===== src/rtl/memory_responder.sv =====
// Single-port memory responder: self-initialises every word to the inverted
// address after reset, then serves one read or write request per clock.
module memory_responder #(
  parameter int unsigned N = 2
) (
  input  logic              clk,
  input  logic              rst_n,
  input  logic              en,
  input  logic              read_en,
  input  logic [2*N-1:0]    address,
  input  logic [2*N-1:0]    wdata,
  output logic [2*N-1:0]    data,
  output logic              data_valid,
  output logic              wr_ack,
  output logic              ready
);

  localparam int unsigned AW    = 2 * N;
  localparam int unsigned DW    = 2 * N;
  localparam int unsigned DEPTH = 2 ** AW;

  localparam logic [AW-1:0] LastAddr = AW'(DEPTH - 1);

  typedef enum logic [0:0] {
    StInit,
    StIdle
  } state_e;

  state_e          state_q, state_d;
  logic [AW-1:0]   init_addr_q, init_addr_d;

  logic [DW-1:0]   mem [DEPTH];

  logic            mem_we;
  logic [AW-1:0]   mem_waddr;
  logic [DW-1:0]   mem_wdata;

  logic            rd_accept;
  logic            wr_accept;

  // Requests are only honoured once initialisation has finished; anything
  // presented earlier is dropped rather than queued.
  assign ready     = (state_q == StIdle);
  assign rd_accept = ready & en & read_en;
  assign wr_accept = ready & en & ~read_en;

  // State and init-counter registers.
  always_ff @(posedge clk or negedge rst_n) begin
    if (!rst_n) begin
      state_q     <= StInit;
      init_addr_q <= '0;
    end else begin
      state_q     <= state_d;
      init_addr_q <= init_addr_d;
    end
  end

  // Next-state logic and the single memory write port mux (init vs. request).
  always_comb begin
    state_d     = state_q;
    init_addr_d = init_addr_q;
    mem_we      = 1'b0;
    mem_waddr   = address;
    mem_wdata   = wdata;
    unique case (state_q)
      StInit: begin
        mem_we    = 1'b1;
        mem_waddr = init_addr_q;
        mem_wdata = DW'(~init_addr_q);
        if (init_addr_q == LastAddr) begin
          state_d = StIdle;
        end else begin
          init_addr_d = init_addr_q + 1'b1;
        end
      end
      StIdle: begin
        mem_we    = wr_accept;
        mem_waddr = address;
        mem_wdata = wdata;
      end
      default: begin
        state_d     = StInit;
        init_addr_d = '0;
      end
    endcase
  end

  // Storage array; contents are deliberately not reset, the init sweep
  // rewrites every word after each reset.
  always_ff @(posedge clk) begin
    if (mem_we) begin
      mem[mem_waddr] <= mem_wdata;
    end
  end

  // Registered read data and one-cycle response pulses.
  always_ff @(posedge clk or negedge rst_n) begin
    if (!rst_n) begin
      data       <= '0;
      data_valid <= 1'b0;
      wr_ack     <= 1'b0;
    end else begin
      data_valid <= rd_accept;
      wr_ack     <= wr_accept;
      if (rd_accept) begin
        data <= mem[address];
      end
    end
  end

endmodule


===== config.mk =====
export PLATFORM = asap7
export DESIGN_NAME = memory_responder
export DESIGN_NICKNAME = d
export VERILOG_FILES = /design/src/rtl/memory_responder.sv
export SDC_FILE = /design/constraint.sdc
export NUM_CORES = 1
export LEC_CHECK = 0
export BUFFER_PORTS_ARGS = -buffer_cell BUFx2_ASAP7_75t_R
export CORE_MARGIN = 1
export CORE_UTILIZATION = 40
export CORNER = BC
export DETAILED_ROUTE_END_ITERATION = 16
export GPL_TIMING_DRIVEN = 0
export PLACE_DENSITY = 0.67
export SETUP_SLACK_MARGIN = 5.0
export SLEW_MARGIN = 20
export SYNTH_ARGS = -nofsm -noshare
export SYNTH_HDL_FRONTEND = slang
export SYNTH_SLANG_ARGS = --single-unit

===== constraint.sdc =====
# times in ps, capacitances in fF
create_clock -name clk -period 400 [get_ports clk]
set_input_delay 60 -clock clk [delete_from_list [all_inputs] [get_ports clk]]
set_output_delay 60 -clock clk [all_outputs]
set_load 5 [all_outputs]

==> results of run 1 <==
[path summary, 6_finish.rpt]
kind | start | end | slack (ps) | cells past startpoint
setup / recovery | ready$_DFF_PN0_ | ready | 162 | 4
hold / removal | rst_n | init_addr_q[0]$_DFFE_PN0P_ | 12 | 1
setup reg to reg | ready$_DFF_PN0_ | mem[9][3]$_DFFE_PP_ | 197 | 7
hold reg to reg | mem[4][1]$_DFFE_PP_ | mem[4][1]$_DFFE_PP_ | 37 | 1
max in group asynchronous | rst_n | data[1]$_DFFE_PN0P_ | 377 | 1
min in group clk | en | wr_ack$_DFF_PN0_ | 26 | 2
[cells in the final DEF, fill, tap and decap left out, types with 11 or more instances in the layout]
cell         Yosys  final
DFFASRHQNx1     11     11
AO21x1          27     27
OA21x2          52     52
BUFx2           10     26
DFFHQNx1        64     64
TIEHIx1          1     11
AND3x1          17     17
OA211x2         29     29
NAND2x1         87     87
AOI21x1         20     20
INVx1           42     42
[sequential cells by signal, summed over array words and instances (netlist names)]
register / count
mem: 64
data: 4
init_addr_q: 4
data_valid: 1
ready: 1
wr_ack: 1
[kinds of logic after synthesis]
kind of cell	after synthesis
other cells	1
compound gates	141
simple gates	139
xor+xnor	1
buf+inv	73
flops	75
[layout make-up]
type / count / area [sq um] / area share
buffer: 28 / 3.03 / 0.0487
clock buffer: 13 / 1.94 / 0.0311
clock inverter: 2 / 0.146 / 0.00234
inverter: 45 / 2.06 / 0.0330
multi-input combinational: 281 / 28.1 / 0.452
sequential: 75 / 22.8 / 0.367
tap: 86 / 2.51 / 0.0403
tie: 11 / 0.481 / 0.00772
timing repair buffer: 16 / 1.17 / 0.0187
[Yosys cell counts]
cell type / instances / area [sq um]
XNOR2x2: 1 / 0.160
INVx4: 1 / 0.0875
DFFASRHQNx1: 11 / 4.17
AND4x1: 2 / 0.204
BUFx3: 9 / 0.787
AO21x1: 27 / 2.36
NAND2x2: 1 / 0.146
AO221x1: 2 / 0.292
OA21x2: 52 / 5.31
AO33x2: 3 / 0.437
NAND2x1: 87 / 7.61
BUFx2: 10 / 0.729
INVx1: 42 / 1.84
OR4x1: 8 / 0.816
TIEHIx1: 1 / 0.0437
INVx2: 1 / 0.0583
AND2x2: 10 / 0.875
INVx3: 1 / 0.0729
AO222x2: 4 / 0.700
OR3x1: 7 / 0.612
AO32x1: 2 / 0.233
BUFx4f: 1 / 0.117
BUFx6f: 6 / 0.875
AOI21x1: 20 / 2.33
AND3x1: 17 / 1.49
OA221x2: 2 / 0.467
NOR2x1: 4 / 0.350
OA211x2: 29 / 3.38
OR5x1: 3 / 0.350
DFFHQNx1: 64 / 18.7
BUFx12f: 2 / 0.525
[power by group through the flow]
stage | Clock, uW | Combinational (uW) | Sequential (uW)
3_5_place_dp | 0 | 162 | 389
4_1_cts | 233 | 163 | 379
3_3_place_gp | 0 | 161 | 389
2_1_floorplan | 0 | 141 | 386
6_report | 230 | 162 | 379
5_1_grt | 241 | 170 | 381
[routing by layer]
metal | up-vias | part of all wire
M7 | - | 0
M6 | 0 | 0
M5 | 0 | 0.029
M4 | 30 | 0.093
M3 | 205 | 0.49
M2 | 2142 | 0.39
M1 | 1537 | -
[per-stage QoR]
step / power [uW] / utilization
2_1_floorplan: 528 / -
3_3_place_gp: 550 / 0.440
3_5_place_dp: 551 / 0.440
4_1_cts: 775 / 0.456
5_1_grt: 793 / 0.456
6_report: 772 / 0.456
==> impl_metrics.prom, run 1 <==
# TYPE chip_impl_metric gauge
chip_impl_info{name="timing.critical_path.slowest_stage_cell",value="DFFASRHQNx1"} 1
chip_impl_metric{name="detail_route.vias_per_cell",unit=""} 7.03
chip_impl_metric{name="globalRoutem3Util",unit=""} 0.152
chip_impl_metric{name="die-area",unit="sq um"} 192
chip_impl_metric{name="wl_m2",unit="um"} 452
chip_impl_metric{name="antenna_cells",unit=""} 0
chip_impl_metric{name="core_area",unit="sq um"} 137
chip_impl_metric{name="p_int",unit="uW"} 567
chip_impl_metric{name="post-route-cell-area",unit="sq um"} 62.3
chip_impl_info{name="end_kind",value="output port"} 1
chip_impl_metric{name="synth-simple-area-share",unit=""} 0.222
chip_impl_info{name="setup_repair_after_global_routing_missed_its_margin",value="false"} 1
chip_impl_metric{name="total_leakage_power",unit="uW"} 0.0384
chip_impl_metric{name="finalNonFillerCells",unit=""} 557
chip_impl_info{name="cp-start-kind",value="flip-flop"} 1
chip_impl_metric{name="hold-worst-slack",unit="ps"} 12.0
chip_impl_metric{name="clockBufferDepth",unit=""} 2
chip_impl_metric{name="cts.reportedPaths.clkPinSlew",unit="ps"} 18
chip_impl_metric{name="power.ir.vdd_worst",unit="uV"} 3080
chip_impl_metric{name="synthXorXnorAreaFrac",unit=""} 0.00286
chip_impl_metric{name="synth-seq-cells",unit=""} 75
chip_impl_metric{name="place.detailed.instances",unit=""} 542
chip_impl_metric{name="fillCellCount",unit=""} 690
chip_impl_metric{name="placed_area",unit="sq um"} 60.2
chip_impl_metric{name="num_io_pins",unit=""} 19
chip_impl_metric{name="drive_gt1_frac",unit=""} 0.348
chip_impl_metric{name="wl",unit="um"} 1160
chip_impl_info{name="cts_root_buf",value="BUFx4"} 1
chip_impl_metric{name="place_hpwl",unit="um"} 862
chip_impl_metric{name="globalplace.congestion",unit=""} 0.616
chip_impl_metric{name="placement.io_buffers",unit=""} 16
chip_impl_metric{name="tritoncts.num_buffers",unit=""} 9
chip_impl_metric{name="worst-path-max-fanout",unit=""} 10
chip_impl_metric{name="synth_area",unit="sq um"} 56.1
chip_impl_metric{name="grt.total_usage",unit=""} 0.0763
chip_impl_metric{name="initial_cell_density_of_the_core",unit=""} 0.410
chip_impl_metric{name="routed-via-count",unit=""} 3914
chip_impl_metric{name="ys_seq_area_frac",unit=""} 0.407
chip_impl_metric{name="cts_hold_buf",unit=""} 0
chip_impl_metric{name="clock_tree.htree_level_count",unit=""} 3
chip_impl_metric{name="std_cell_rows",unit=""} 43
chip_impl_metric{name="timing.clock.skew",unit="ps"} 2.83
chip_impl_metric{name="grt_start_max_net_pins",unit=""} 13
chip_impl_metric{name="worstSkewPairLatency",unit="ps"} 47
chip_impl_metric{name="count_of_endpoints_failing_setup_in_the_final_report",unit=""} 0
chip_impl_info{name="list_of_cells_traversed_by_the_critical_path",value="BUFx6f, INVx3, BUFx3, BUFx2"} 1
chip_impl_info{name="synth_comb_area_leader",value="compound AO/OA/AOI/OAI gates"} 1
chip_impl_metric{name="wl_per_cell",unit="um"} 2.09
chip_impl_metric{name="dr.first_iter.drc_count",unit=""} 91
chip_impl_metric{name="yosysWarnings",unit=""} 1
chip_impl_metric{name="cap_violations",unit=""} 0
chip_impl_metric{name="post-cts-setup-buffers",unit=""} 0
chip_impl_metric{name="worstPathBufferInverterCount",unit=""} 4
chip_impl_metric{name="power_frac_comb",unit=""} 0.211
chip_impl_metric{name="cp.arrival",unit="ps"} 178
chip_impl_metric{name="grt_pass1_vias",unit=""} 3687
chip_impl_metric{name="gr-usage-m4",unit=""} 0.0208
chip_impl_metric{name="finalWorstSetupSlack",unit="ps"} 162
chip_impl_metric{name="setup_tns",unit="ps"} 0
chip_impl_metric{name="total_switching_power",unit="uW"} 205
chip_impl_metric{name="synthAdderAreaFrac",unit=""} 0
chip_impl_metric{name="dpl_worst_slack",unit="ps"} 185
chip_impl_metric{name="power.sequential.fraction",unit=""} 0.491
chip_impl_metric{name="syn-mean-instance-area",unit="sq um"} 0.130
chip_impl_metric{name="area.growth.synth_to_final",unit="%"} 11.0
chip_impl_metric{name="final_min_period_over_clock_period",unit=""} 0.596
chip_impl_info{name="outcome",value="finished, final reports clean"} 1
chip_impl_metric{name="antenna_violating_nets_post_route",unit=""} 0
chip_impl_metric{name="drc_violation_count_after_routing",unit=""} 0
chip_impl_metric{name="compound_gate_fraction_of_synth_area",unit=""} 0.277
chip_impl_metric{name="clk_sink_count",unit=""} 75
chip_impl_metric{name="cts-resized-gates",unit=""} 0
chip_impl_metric{name="grt_overflow",unit=""} 0
chip_impl_info{name="worst-setup-path-type",value="reg -> out"} 1
chip_impl_info{name="worst_path_dominant_cell_family",value="buffers and inverters"} 1
chip_impl_metric{name="die_height",unit="um"} 13.8
chip_impl_metric{name="timing_max_transition_violations_final",unit=""} 0
chip_impl_metric{name="crit_path_max_incr_delay",unit="ps"} 48
chip_impl_info{name="hold_path.class",value="in -> async"} 1
chip_impl_metric{name="die_width",unit="um"} 13.8
chip_impl_metric{name="fmaxAchievable",unit="GHz"} 4.20
chip_impl_info{name="gr-max-usage-layer",value="M2"} 1
chip_impl_metric{name="wire_length_of_the_first_global_routing_pass",unit="um"} 1820
chip_impl_metric{name="period_needed",unit="ps"} 238
chip_impl_metric{name="drt_pre_antenna_iters",unit=""} 3
chip_impl_metric{name="p_clk_frac",unit=""} 0.298
chip_impl_metric{name="power-per-cell-area",unit="nW/um^2"} 12400
chip_impl_metric{name="grt.m2_usage",unit=""} 0.174
chip_impl_metric{name="yosysUniqueCellTypes",unit=""} 31
chip_impl_metric{name="synthesis.instances",unit=""} 430
chip_impl_metric{name="worst_pin_slew",unit="ps"} 64.2
chip_impl_metric{name="m4RoutedLength",unit="um"} 108
chip_impl_metric{name="finalNetCount",unit=""} 479
chip_impl_info{name="tritoncts_clock_tree",value="done"} 1
chip_impl_metric{name="p_sw_frac",unit=""} 0.265
chip_impl_metric{name="m3WireLength",unit="um"} 567
chip_impl_metric{name="final-hold-violation-count",unit=""} 0
chip_impl_metric{name="relSlewSlack",unit=""} 0.799
chip_impl_metric{name="cp.required",unit="ps"} 340
(Power assumes the default switching activity.)
==> inputs of run 2 (changes only) <==
--- a/config.mk
+++ b/config.mk
@@ -11,7 +11,7 @@
 export CORNER = BC
 export DETAILED_ROUTE_END_ITERATION = 16
 export GPL_TIMING_DRIVEN = 0
-export PLACE_DENSITY = 0.67
+export PLACE_DENSITY = 0.69
 export SETUP_SLACK_MARGIN = 5.0
 export SLEW_MARGIN = 20
 export SYNTH_ARGS = -nofsm -noshare
==> constraint.sdc (replaced) <==
# times in ps, capacitances in fF
create_clock -name clk -period 210 [get_ports clk]
set_input_delay 31.5 -clock clk [delete_from_list [all_inputs] [get_ports clk]]
set_output_delay 31.5 -clock clk [all_outputs]
set_load 5 [all_outputs]
==> run 2 against run 1 <==
Largest power group unchanged. Global-route usage is 0.063 points lower. Clock-buffer cell count is 2 higher. Critical path depth stayed put. Highest routed layer unchanged. Clock power is 78% higher. Register-to-register slack worse by 190 ps. Sequential power is 91% higher. Combinational power is 92% higher. Largest cell class unchanged.
==> impl_metrics.prom, run 2 (synthesis gave the netlist of run 1 again) <==
# TYPE chip_impl_metric gauge
chip_impl_info{name="outcome",value="finished, final reports clean"} 1
chip_impl_info{name="largest_registers",value="mem x64, data x4, init_addr_q x4"} 1
chip_impl_metric{name="setup_tns",unit="ps"} 0
chip_impl_info{name="end_kind",value="output port"} 1
chip_impl_metric{name="power_frac_comb",unit=""} 0.215
chip_impl_metric{name="p_int",unit="uW"} 1060
chip_impl_metric{name="tritoncts.num_buffers",unit=""} 9
chip_impl_metric{name="drt_pre_antenna_iters",unit=""} 4
chip_impl_info{name="final_cell_mix",value="NAND2x1 (87), DFFHQNx1 (64), OA21x2 (52)"} 1
chip_impl_metric{name="area.growth.synth_to_final",unit="%"} 11.7
chip_impl_metric{name="worst_pin_slew",unit="ps"} 65.1
chip_impl_metric{name="place_hpwl",unit="um"} 861
chip_impl_info{name="registers.top_by_ff_count",value="mem"} 1
chip_impl_metric{name="final-hold-violation-count",unit=""} 0
chip_impl_metric{name="dpl_worst_slack",unit="ps"} 6.44
chip_impl_metric{name="worstSkewPairLatency",unit="ps"} 48
chip_impl_metric{name="wl_per_cell",unit="um"} 2.05
chip_impl_metric{name="worst-path-max-fanout",unit=""} 10
chip_impl_metric{name="die_width",unit="um"} 13.8
chip_impl_metric{name="power.ir.vdd_worst",unit="uV"} 4350
chip_impl_metric{name="die-area",unit="sq um"} 192
chip_impl_metric{name="initial_cell_density_of_the_core",unit=""} 0.410
chip_impl_metric{name="period_needed",unit="ps"} 202
chip_impl_info{name="cp-start-kind",value="flip-flop"} 1
chip_impl_metric{name="wire_length_of_the_first_global_routing_pass",unit="um"} 1830
chip_impl_metric{name="finalNetCount",unit=""} 485
chip_impl_metric{name="finalWorstSetupSlack",unit="ps"} 8.14
chip_impl_info{name="cts_root_buf",value="BUFx4"} 1
chip_impl_metric{name="wl",unit="um"} 1150
chip_impl_info{name="tritoncts_clock_tree",value="done"} 1
chip_impl_info{name="worst-setup-path-type",value="reg -> out"} 1
chip_impl_metric{name="num_io_pins",unit=""} 19
chip_impl_metric{name="cts.reportedPaths.clkPinSlew",unit="ps"} 17
chip_impl_metric{name="grt.total_usage",unit=""} 0.0756
chip_impl_metric{name="relSlewSlack",unit=""} 0.797
chip_impl_metric{name="cp.required",unit="ps"} 179
chip_impl_metric{name="drc_violation_count_after_routing",unit=""} 0
chip_impl_metric{name="power-per-cell-area",unit="nW/um^2"} 23000
chip_impl_metric{name="timing_max_transition_violations_final",unit=""} 0
chip_impl_metric{name="core_area",unit="sq um"} 137
chip_impl_metric{name="p_clk_frac",unit=""} 0.283
chip_impl_metric{name="flip_flop_count_of_the_largest_register_all_copies_and_words_added",unit=""} 64
chip_impl_metric{name="count_of_endpoints_failing_setup_in_the_final_report",unit=""} 0
chip_impl_metric{name="total_leakage_power",unit="uW"} 0.0388
chip_impl_metric{name="routed-via-count",unit=""} 3963
chip_impl_metric{name="placement.io_buffers",unit=""} 16
chip_impl_metric{name="grt_overflow",unit=""} 0
chip_impl_metric{name="clock_tree.htree_level_count",unit=""} 3
chip_impl_info{name="setup_repair_after_global_routing_missed_its_margin",value="true"} 1
chip_impl_metric{name="clockBufferDepth",unit=""} 2
chip_impl_metric{name="die_height",unit="um"} 13.8
chip_impl_metric{name="total_switching_power",unit="uW"} 380
chip_impl_metric{name="clk_sink_count",unit=""} 75
chip_impl_metric{name="detail_route.vias_per_cell",unit=""} 7.04
chip_impl_metric{name="final_min_period_over_clock_period",unit=""} 0.961
chip_impl_metric{name="globalplace.congestion",unit=""} 0.575
chip_impl_metric{name="fillCellCount",unit=""} 677
chip_impl_metric{name="power.sequential.fraction",unit=""} 0.501
chip_impl_metric{name="grt_start_max_net_pins",unit=""} 12
chip_impl_metric{name="cap_violations",unit=""} 0
chip_impl_info{name="final_common_cell",value="NAND2x1"} 1
chip_impl_metric{name="antenna_cells",unit=""} 0
chip_impl_metric{name="drive_gt1_frac",unit=""} 0.356
chip_impl_metric{name="std_cell_rows",unit=""} 43
chip_impl_metric{name="design_power_total",unit="uW"} 1440
chip_impl_metric{name="grt_pass1_vias",unit=""} 3605
chip_impl_metric{name="timing.clock.skew",unit="ps"} 3.16
chip_impl_metric{name="fmaxAchievable",unit="GHz"} 4.95
chip_impl_info{name="hold_path.class",value="in -> async"} 1
chip_impl_metric{name="cp.arrival",unit="ps"} 170
chip_impl_metric{name="p_sw_frac",unit=""} 0.263
chip_impl_metric{name="dr.first_iter.drc_count",unit=""} 74
chip_impl_metric{name="antenna_violating_nets_post_route",unit=""} 0
## run 2: cell types whose count changed in the layout (fill, tap and decap cells not counted), sizes merged
cell and change:
BUF +8, INV -2
## run 2: per-stage QoR
step                      utilization  cells  hold slack, ps  instance area [sq um]
after floorplan                     -    440            14.6                   56.5
after global placement          0.440    542            35.9                   60.2
after detailed placement        0.440    542            35.9                   60.2
after CTS                       0.456    560            5.49                   62.4
after global routing            0.458    563            5.27                   62.7
final                           0.458    563            6.30                   62.7
## run 2: repair_timing
action	4_1_cts	5_1_grt
resized for setup	1	2
pin swaps	0	0
setup buffers	0	3
hold endpoints to repair	12	0
cloned	0	0
endpoints found under the setup margin	1	10
hold buffers	3	0
## run 2: final cells by class
cell class                      instances  area (sq um)  share of cell area
Tap cell                               86          2.51              0.0400
Clock buffer                           15          1.91              0.0305
Sequential cell                        75          22.8               0.364
Timing Repair Buffer                   22          1.66              0.0265
Tie cell                               11         0.481             0.00768
Buffer                                 28          3.08              0.0491
Inverter                               45          2.06              0.0328
Multi-Input combinational cell        281          28.1               0.449
## run 2: path summary, 6_finish.rpt
| path | from | to | slack [ps] | cells after the start |
|---|---|---|---|---|
| max | ready$_DFF_PN0_ | ready | 8 | 4 |
| min | rst_n | init_addr_q[0]$_DFFE_PN0P_ | 6 | 3 |
| max reg2reg | ready$_DFF_PN0_ | mem[14][2]$_DFFE_PP_ | 9 | 7 |
| min reg2reg | mem[4][1]$_DFFE_PP_ | mem[4][1]$_DFFE_PP_ | 37 | 1 |
| max in group asynchronous | rst_n | data[1]$_DFFE_PN0P_ | 191 | 3 |
| min in group clk | read_en | wr_ack$_DFF_PN0_ | 7 | 3 |
## run 2: routing by layer
layer / share of wire / routed length (um) / up-vias / global-route usage
M4: 0.071 / 82 / 26 / 0.0225
M7: 0 / 0 / - / 0
M3: 0.49 / 569 / 198 / 0.150
M1: - / - / 1549 / -
M6: 0 / 0 / 0 / 0
M2: 0.41 / 475 / 2190 / 0.177
M5: 0.022 / 25 / 0 / 0.0189
## run 2: power by group through the flow
stage          logic, uW  registers [uW]  clock network [uW]
6_report             311             723                 409
3_3_place_gp         305             741                   0
2_1_floorplan        269             735                   0
3_5_place_dp         308             742                   0
4_1_cts              310             724                 410
5_1_grt              325             728                 426
## run 2: worst max-delay path: stages (launching register included)
cell	delay, ps
DFFASRHQNx1	47
BUFx6f	21
INVx3	12
BUFx4f	20
BUFx3	20
